--- config.mk ---
export PLATFORM = asap7
export DESIGN_NAME = pc_fetch_stage
export DESIGN_NICKNAME = d
export VERILOG_FILES = /design/src/rtl/pc_fetch_stage_pkg.sv /design/src/rtl/f_d_reg.sv /design/src/rtl/pc_fetch_stage.sv
export SDC_FILE = /design/constraint.sdc
export NUM_CORES = 1
export LEC_CHECK = 0
export BUFFER_PORTS_ARGS = -buffer_cell BUFx3_ASAP7_75t_R
export CORE_UTILIZATION = 47
export CORNER = TC
export DETAILED_ROUTE_END_ITERATION = 10
export PLACE_DENSITY = 0.83
export RECOVER_POWER = 50
export SLEW_MARGIN = 25
export SYNTH_ARGS = -nofsm -noshare
export SYNTH_HDL_FRONTEND = slang
export SYNTH_SLANG_ARGS = --single-unit
--- constraint.sdc ---
# times in ps, capacitances in fF
create_clock -name clk -period 430 [get_ports clk]
set_input_delay 43 -clock clk [delete_from_list [all_inputs] [get_ports clk]]
set_output_delay 43 -clock clk [all_outputs]
set_load 5 [all_outputs]
--- src/rtl/pc_fetch_stage_pkg.sv ---
// Shared CPU constants and fetch-stage types.
package pc_fetch_stage_pkg;

    localparam int unsigned XLEN  = 32;
    localparam int unsigned EXC_W = 5;

    localparam logic [XLEN-1:0] RESET_PC   = 32'h0000_3000;
    localparam logic [XLEN-1:0] HANDLER_PC = 32'h0000_4180;
    localparam logic [XLEN-1:0] IMEM_LO    = 32'h0000_3000;
    localparam logic [XLEN-1:0] IMEM_HI    = 32'h0000_6FFC;

    localparam logic [EXC_W-1:0] EXC_NONE = 5'd0;
    localparam logic [EXC_W-1:0] EXC_ADEL = 5'd4;

    // Payload carried from F into the F/D register.
    typedef struct packed {
        logic [XLEN-1:0]  pc;
        logic [XLEN-1:0]  ins;
        logic [EXC_W-1:0] exc;
        logic             bd;
    } fd_t;

    // Fetch address error: misaligned or outside the instruction window.
    function automatic logic fetch_fault(input logic [XLEN-1:0] pc,
                                         input logic [XLEN-1:0] lo,
                                         input logic [XLEN-1:0] hi);
        return (pc[1:0] != 2'b00) || (pc < lo) || (pc > hi);
    endfunction

endpackage

--- src/rtl/f_d_reg.sv ---
// F/D pipeline register with hold (en low) and flush-to-bubble.
module f_d_reg #(
    parameter logic [31:0] RESET_PC = pc_fetch_stage_pkg::RESET_PC
) (
    input  logic        clk,
    input  logic        reset,
    input  logic        en,
    input  logic        flush,
    input  logic [31:0] flush_pc,
    input  logic [31:0] pc_in,
    input  logic [31:0] ins_in,
    input  logic [4:0]  exc_in,
    input  logic        bd_in,
    output logic [31:0] pc,
    output logic [31:0] ins,
    output logic [4:0]  exc,
    output logic        bd
);
    import pc_fetch_stage_pkg::*;

    // Flush beats hold: a redirect always inserts a bubble tagged with the new PC.
    always_ff @(posedge clk or posedge reset) begin
        if (reset) begin
            pc  <= RESET_PC;
            ins <= '0;
            exc <= EXC_NONE;
            bd  <= 1'b0;
        end else if (flush) begin
            pc  <= flush_pc;
            ins <= '0;
            exc <= EXC_NONE;
            bd  <= 1'b0;
        end else if (en) begin
            pc  <= pc_in;
            ins <= ins_in;
            exc <= exc_in;
            bd  <= bd_in;
        end
    end

endmodule

--- src/rtl/pc_fetch_stage.sv ---
// Fetch stage: PC register, fetch-fault detection and the F/D register.
module pc_fetch_stage #(
    parameter logic [31:0] RESET_PC   = pc_fetch_stage_pkg::RESET_PC,
    parameter logic [31:0] HANDLER_PC = pc_fetch_stage_pkg::HANDLER_PC,
    parameter logic [31:0] IMEM_LO    = pc_fetch_stage_pkg::IMEM_LO,
    parameter logic [31:0] IMEM_HI    = pc_fetch_stage_pkg::IMEM_HI
) (
    input  logic        clk,
    input  logic        reset,
    input  logic        stall,
    input  logic        req,
    input  logic        eret,
    input  logic [31:0] EPC,
    input  logic [31:0] NAddr,
    input  logic        D_IsBranch,
    output logic [31:0] i_inst_addr,
    input  logic [31:0] i_inst_rdata,
    output logic [31:0] F_PC,
    output logic [31:0] F_PCPlus4,
    output logic [31:0] D_PC,
    output logic [31:0] D_Ins,
    output logic [4:0]  D_ExcCode,
    output logic        D_BD
);
    import pc_fetch_stage_pkg::*;

    logic [31:0] pc_q;
    logic [31:0] pc_next;
    logic        fault;
    logic        flush;
    logic [31:0] flush_pc;
    fd_t         f_stage;

    // F-stage payload; a faulting fetch becomes a nop carrying AdEL.
    always_comb begin
        fault   = fetch_fault(pc_q, IMEM_LO, IMEM_HI);
        f_stage = '{pc:  pc_q,
                    ins: fault ? 32'h0 : i_inst_rdata,
                    exc: fault ? EXC_ADEL : EXC_NONE,
                    bd:  D_IsBranch};
    end

    // Redirect selection and next PC: req > eret > stall > normal.
    always_comb begin
        flush    = req | eret;
        flush_pc = req ? HANDLER_PC : EPC;
        pc_next  = pc_q;
        if (req)        pc_next = HANDLER_PC;
        else if (eret)  pc_next = EPC;
        else if (!stall) pc_next = NAddr;
    end

    // PC register; any NAddr is accepted, faults surface only when fetched.
    always_ff @(posedge clk or posedge reset) begin
        if (reset) pc_q <= RESET_PC;
        else       pc_q <= pc_next;
    end

    assign F_PC        = pc_q;
    assign i_inst_addr = pc_q;
    assign F_PCPlus4   = pc_q + 32'd4;

    f_d_reg #(
        .RESET_PC (RESET_PC)
    ) u_f_d_reg (
        .clk      (clk),
        .reset    (reset),
        .en       (~stall),
        .flush    (flush),
        .flush_pc (flush_pc),
        .pc_in    (f_stage.pc),
        .ins_in   (f_stage.ins),
        .exc_in   (f_stage.exc),
        .bd_in    (f_stage.bd),
        .pc       (D_PC),
        .ins      (D_Ins),
        .exc      (D_ExcCode),
        .bd       (D_BD)
    );

endmodule

Yosys cells after proc, flatten, opt, wreduce, memory -nomap -nowiden
Cells that the tools add are included.
Widths: inputs -> output; s select.
{ "op_classes": {"n_addsub": 1, "n_lt_le_gt_ge": 2, "n_eq_ne": 2, "mux": 14, "bitwise_logic": 1, "n_reduce_logical": 3} }
{ "ops": {"columns": ["cell", "n"], "rows": [
  ["$mux 32", 9],
  ["$add 32x3->32 const B", 1],
  ["$gt 32x15->1 const B", 1],
  ["$lt 32x14->1 const B", 1],
  ["$mux 5", 2],
  ["$mux 3", 1],
  ["$ne 3x1->1 const B", 1],
  ["$logic_or 1x1->1", 2],
  ["$mux 1", 2],
  ["$ne 2x1->1 const B", 1],
  ["$reduce_bool 2->1", 1],
  ["$or 1x1->1", 1]
]} }
{ "word_totals": {"reg_bits": 102, "in_bits": 102} }

Depth between registers and ports, before layout
Gate-level depths: netlist of run 1.
{ "depth": {"depth_word": 6, "ltp_mapped": 6, "ltp_nobuf": 4} }

By module
From an unflattened synthesis of run 1, not the netlist that was laid out.
{ "hier_totals": {"hier_cells": 802, "area_unflattened_um2": 99.640} }
{ "by_module_without_submodules": {"columns": ["module", "n_inst", "cells_per_inst", "area_per_inst_um2", "seq_area_each_um2"], "rows": [
  ["f_d_reg", 1, 373, 52.532, 26.536],
  ["pc_fetch_stage", 1, 429, 47.108, 12.131]
]} }

Worst setup path before layout of run 1
OpenSTA, ideal clock, no wires.
{ "synth_timing": {"path_kind": "reg2out", "from": "register pc_q[2], in the netlist F_PC[2]", "to": "output F_PCPlus4[28]", "t_arrival_ps": 296.6, "t_required_ps": 387.0, "slack_ps": 90.4, "stages_incl_launch_ff": 6, "n_path_buf": 1, "path_cell_list": "DFFASRHQNx1 OR5x1 BUFx3 OR4x2 OR4x1 XNOR2x1"} }
{ "synth_between": {"elab_chain_cells": 1} }
{ "synth_rtl": {"columns": ["element", "line_no", "text"], "rows": [
  ["start, declared", "pc_fetch_stage.sv:27", "logic [31:0] pc_q;"],
  ["start signal, assigned", "pc_fetch_stage.sv:56", "else pc_q <= pc_next;"],
  ["$add 32x3->32", "pc_fetch_stage.sv:61", "assign F_PCPlus4 = pc_q + 32'd4;"],
  ["end, declared", "pc_fetch_stage.sv:19", "output logic [31:0] F_PCPlus4,"]
]} }
No other way between the ends.

Final worst setup path of run 1
{ "layout_timing": {"from": "register pc_q[6], in the netlist F_PC[6]", "to": "output F_PCPlus4[30]"} }
Same word-level chain as after synthesis.

==> impl_metrics.csv, run 1 <==
group,metric,value,unit
placement,port_buffers,263,
critical_path,path_class,"reg -> out",
logic_synthesis,seq_area_frac_synth,0.4022,
logic_synthesis,ys_async_sr_fraction,1.000,
clock_network,clock_sinks,98,
logic_synthesis,synth.top_cells.by_count,"INVx1, DFFASRHQNx1, BUFx2, NAND2x1, OA211x2",
power,powerDensity,4840,mW/mm^2
logic_synthesis,yosys.area.top_type,"DFFASRHQNx1",
route,drc,0,
power,finalPower,0.0005813,W
critical_path,cp_num_buf_inv,1,
route,wl_per_cell,2.123,um
job,maxCapViolCount,0,
route,drtIter0Drc,239,
clock_network,htreeDepth,3,
timing,tns,0,ps
critical_path,start_kind,"register",
timing,fmax,2389,MHz
critical_path,path_cells,"OR5x2 -> OR4x2 -> OR3x1 -> XNOR2x1 -> BUFx3",
power,leakage,86.80,nW
route,ant_nets,0,
timing,max_slew_margin,-0.3842,
critical_path,crit_start,"F_PC[6]",
timing,fin_crit_sh,0.9736,
run_status,status,"finished with violations",
global_route,grt_overflow,0,
critical_path,crit_family,"simple AND/OR/NAND/NOR gates",
timing,slew_violations,113,
timing,hold_viol_final,0,
logic_synthesis,synth_ff_type,"DFFASRHQNx1",
critical_path,critPathSlowestCell,"OR5x2",
logic_synthesis,synthCells,708,
logic_synthesis,ys_top_cells_by_area,"DFFASRHQNx1, OA211x2, BUFx2",
global_route,grt_pass1_vias,7155,
global_route,grt.total_usage,0.1105,
timing,setup_viol,0,
floorplanning,io_pins,268,
floorplanning,die_area,256.6,sq um
route,wl,2.420,mm
placement,post-dp-hpwl,1.735,mm
floorplanning,design.core.area,192.6,sq um
logic_synthesis,synth_top_area_share,0.4022,
clock_network,cts_tree,"built",
critical_path,r2r-start,"F_PC[18]",
layout,fin_nets,1135,
floorplanning,fp.dieW,16.02,um
critical_path,crit_path_end_kind,"output pin",
hold_path,min_path_type,"in -> reg",
route,drt_first_pass_iters,4,
clock_network,clkTransAtPathRegs,31,ps
placement,place_congestion,0.5690,
logic_synthesis,synth_warnings,1,
hold_path,worstHoldStart,"EPC[22]",
timing,worstMarginPinSlew,442.9,ps
layout,syn2layout_area_growth,30.02,%
critical_path,worstPathMaxFanout,8,
critical_path,crit_cells,5,
logic_synthesis,synth.most_common_cell,"INVx1",
timing,min_period,418.6,ps
critical_path,cp.arrival,376,ps
clock_network,ctsLongestPathBuffers,2,
floorplanning,num_rows,51,
critical_path,required,387,ps
power,vdd_ir_drop_max,1955,uV
placement,post-place-ws,64.09,ps
global_route,grt_max_degree,65,
timing,fin_ws,11.37,ps
timing,clock_skew,5.608,ps
run_status,violations,"slew limit",
critical_path,ff2ff_path_depth,5,
floorplanning,die_y,16.02,um
route,vias,7970,
clock_network,cts_buffers,9,
logic_synthesis,ys_types,31,
hold_path,hold_depth,4,
logic_synthesis,synth_area,92.36,sq um
critical_path,crit_path_max_incr_delay,74,ps
global_route,grt_pass1_wl,3.703,mm
timing,rsz0062_at_grt,"false",
layout,n_antenna_cell,0,
floorplanning,start_util,0.4796,
route,avgViaCountPerCell,6.991,
logic_synthesis,synth_seq_cells,98,
layout,final_layout_size_suffix_gt1_frac,0.4114,
clock_network,ctsRootBufferMaster,"BUFx4",
clock_network,clk_latency,67,ps
logic_synthesis,synth.avg_cell_area,0.1305,sq um
-- report_power, final --
part / leakage, nW / switching (W) / internal, W
combinational: 69.4 / 0.000132 / 0.0000894
clock: 2.13 / 0.0000962 / 0.0000614
sequential: 15.2 / 0.0000144 / 0.000188
total: 86.8 / 0.000242 / 0.000339
-- layout make-up --
cell class              count  area, sq um
repair buffers            308        25.68
clock buffers              11        1.298
fillers                  1019        72.49
tie cells                 102        4.461
inverters                 132        5.803
multi-input cells         382        42.30
clock inverters             5       0.4374
well taps                 102        2.974
flip-flops and latches     98        37.15
-- routing by layer --
layer | GRT usage | up-vias | wire length (um) | share of wire
M5 | 0.04003 | 0 | 125 | 0.052
M2 | 0.2508 | 4227 | 826 | 0.34
M1 | - | 2894 | - | -
M6 | 0 | 0 | 0 | 0
M4 | 0.05640 | 140 | 383 | 0.16
M7 | 0 | - | 0 | 0
M3 | 0.1997 | 709 | 1084 | 0.45
-- kinds of logic (layout without fill, tap and decap cells) --
logic type | Yosys count | after routing | synth area share
compound gates | 173 | 173 | 0.2333
xor+xnor | 19 | 19 | 0.03346
buf+inv | 226 | 456 | 0.1392
flops | 98 | 98 | 0.4022
other cells | 2 | 102 | 0.0009471
simple gates | 190 | 190 | 0.1908
-- registers in the layout, indices dropped and copies added (netlist names) --
name	count
u_f_d_reg.pc	32
u_f_d_reg.ins	32
F_PC	32
u_f_d_reg.bd	1
u_f_d_reg.exc	1
-- placed cells by master, fill, tap and decap left out, types with 2 or more instances in the layout --
master       synthesis  layout
OR3x1               14      14
BUFx2               90      99
INVx1              132     131
INVx3                0       3
TIEHIx1              1      98
OR4x2                2       3
NOR2x1              34      34
OR4x1               11      10
BUFx6f               3       3
XNOR2x2             15      15
AO32x1              32      32
AND2x2              11      11
OAI21x1              4       4
OA21x2               2       2
OA211x2             58      58
TIELOx1              1       4
INVx5                0       2
AND4x1              35      35
AOI21x1             32      32
DFFASRHQNx1         98      98
BUFx4                0       9
AO21x1              14      14
AND3x1               3       3
AOI211x1            29      29
OR2x2               11      11
BUFx3                1     206
NOR3x1               3       3
NAND2x1             64      64
XNOR2x1              3       3
-- final timing paths --
path,slack (ps),endpoint
hold / removal,7,u_f_d_reg.pc[22]
setup / recovery,11,F_PCPlus4[30]
max in group asynchronous,109,F_PC[26]
setup reg to reg,123,u_f_d_reg.ins[14]
min in group asynchronous,96,u_f_d_reg.pc[4]
hold reg to reg,66,u_f_d_reg.exc[2]
-- per-stage QoR --
step                utilization  std cells  hold slack, ps  instance area [sq um]
floorplan                     -        808           49.87                  96.74
global placement         0.6066       1089           66.06                  116.8
global route             0.6236       1140           3.902                  120.1
detailed placement       0.6066       1089           67.03                  116.8
CTS                      0.6275       1136         0.08318                  120.9
finish                   0.6236       1140           7.035                  120.1
-- worst register-to-register path: stages (launching register included) --
cell	delay, ps
DFFASRHQNx1	87
AND4x1	40
AND5x1	44
AND3x1	26
BUFx3	37
AO32x1	54
-- repair_timing --
item,in CTS,in global routing
setup buffers,1,3
resized for setup,2,0
endpoints found under the setup margin,6,6
pin swaps,0,2
hold endpoints to repair,58,2
hold buffers,30,1
Note: power is estimated with default switching activity, not from simulation.
==> inputs of run 2 (changes only) <==
CORE_MARGIN = 1.5   (was not set)
==> run 2 against run 1 <==
Compared with the run above:
- the flow finishes with violations (capacitance limit, slew limit)
- sequential share of layout area shrank 0.14 points
- global-route usage decreased by 0.47 points
- hold slack better by 2.3 ps
- flip-flop and latch count did not move
- combinational power hardly changed
- sequential power hardly changed
- non-clock buffer count increased by 3
- worst setup slack improved by 1.6 ps
- critical path depth is the same
- clock skew decreased by 0.60 ps
- critical path type unchanged
==> impl_metrics.csv, run 2 (synthesized netlist as in run 1, its figures left out) <==
group,metric,value,unit
critical_path,start_kind,"register",
global_route,grt_pass1_wl,3.915,mm
timing,slew_violations,52,
global_route,grt_overflow,0,
clock_network,htreeDepth,3,
run_status,violations,"capacitance limit, slew limit",
route,routed-wl-m4,447,um
clock_network,clk_latency,66,ps
layout,mostFrequentLayoutCells,"BUFx3, INVx1, DFFASRHQNx1, TIEHIx1, NAND2x1",
placement,port_buffers,263,
layout,n_antenna_cell,0,
clock_network,ctsLongestPathBuffers,2,
power,leakage,89.20,nW
critical_path,worstPathMaxFanout,8,
route,wl,2.610,mm
floorplanning,io_pins,268,
route,vias,7977,
layout,syn2layout_area_growth,30.62,%
route,wl_m3,1.146,mm
power,vdd_ir_drop_max,1604,uV
timing,clock_skew,5.013,ps
floorplanning,die_area,289.6,sq um
clock_network,clkTransAtPathRegs,29,ps
layout,fin_area,120.7,sq um
timing,worstMarginPinSlew,486.9,ps
placement,postPlaceCellArea,116.8,sq um
floorplanning,num_rows,51,
timing,rsz0062_at_grt,"false",
floorplanning,design.core.area,192.6,sq um
global_route,grt_max_degree,71,
route,drc,0,
placement,post-dp-hpwl,1.860,mm
clock_network,cts_buffers,9,
floorplanning,die_y,17.02,um
route,avgViaCountPerCell,6.985,
timing,fin_crit_sh,0.9698,
run_status,status,"finished with violations",
placement,place_congestion,0.5699,
critical_path,required,387,ps
clock_network,clock_sinks,98,
route,routed.top_layer,"M5",
route,drt_first_pass_iters,4,
clock_network,cts_tree,"built",
power,finalPower,0.0005695,W
job,maxCapViolCount,1,
layout,final_layout_size_suffix_gt1_frac,0.4115,
power,powerDensity,4720,mW/mm^2
timing,min_period,417.0,ps
critical_path,cp.arrival,374,ps
timing,max_slew_margin,-0.5216,
clock_network,ctsRootBufferMaster,"BUFx4",
timing,setup_viol,0,
route,drtIter0Drc,181,
critical_path,crit_path_end_kind,"output pin",
layout,fin_nets,1138,
route,ant_nets,0,
hold_path,min_path_type,"in -> reg",
route,wl_per_cell,2.285,um
layout,mostFrequentLayoutCell,"BUFx3",
timing,tns,0,ps
timing,fmax,2398,MHz
global_route,grt.total_usage,0.1058,
floorplanning,fp.dieW,17.02,um
route,wirelength_m2,864,um
critical_path,path_class,"reg -> out",
timing,hold_viol_final,0,
global_route,grt_pass1_vias,7096,
floorplanning,start_util,0.4796,
## run 2: path summary, 6_finish.rpt
check                                 start                 to  slack, ps  cells after the start
max                                 F_PC[4]      F_PCPlus4[30]         13                      5
min                        i_inst_rdata[19]  u_f_d_reg.ins[19]          9                      3
max reg2reg                        F_PC[18]  u_f_d_reg.ins[12]        134                      5
min reg2reg                u_f_d_reg.exc[2]   u_f_d_reg.exc[2]         66                      1
max in group asynchronous             reset  u_f_d_reg.ins[16]         91                      4
min in group asynchronous             reset    u_f_d_reg.pc[4]        106                      3
## run 2: routing by layer
| layer | up-vias | GRT usage |
|---|---|---|
| M1 | 2895 | - |
| M7 | - | 0 |
| M5 | 0 | 0.03789 |
| M4 | 153 | 0.05528 |
| M2 | 4160 | 0.2424 |
| M3 | 769 | 0.1890 |
| M6 | 0 | 0 |
## run 2: power by group
group	switching, W	internal (W)	total, W	leakage [nW]
combinational	0.000133	0.0000911	0.000224	72.3
sequential	0.0000146	0.000188	0.000203	15.2
clock	0.0000881	0.0000546	0.000143	1.70
total	0.000235	0.000334	0.000569	89.2
## run 2: cell type report
type | instances | area, sq um
fillers | 1053 | 71.94
clock buffers | 13 | 1.312
multi-input cells | 382 | 42.30
flip-flops and latches | 98 | 37.15
well taps | 102 | 2.974
inverters | 132 | 5.774
repair buffers | 311 | 26.52
tie cells | 102 | 4.461
clock inverters | 2 | 0.1604
## run 2: critical path: stages, from the launching register on
cell and delay (ps):
DFFASRHQNx1 72, OR5x2 70, OR4x2 68, OR3x1 44
XNOR2x1 24, BUFx3 26
## run 2: what timing repair did
item,CTS,global route
pin swaps,0,2
gates resized for setup,2,0
hold buffers,30,1
endpoints found under the hold margin,57,2
setup buffers,1,5
endpoints found under the setup margin,6,7
## run 2: metrics by stage
step / hold WS, ps / util / instances / setup WS [ps]
after floorplan: 49.87 / - / 808 / 8.054
after global placement: 65.51 / 0.6064 / 1088 / 64.87
after CTS: 4.017 / 0.6260 / 1134 / 3.359
final: 9.303 / 0.6265 / 1142 / 12.97
after global routing: 5.435 / 0.6265 / 1142 / 1.034
after detailed placement: 66.26 / 0.6064 / 1088 / 62.77
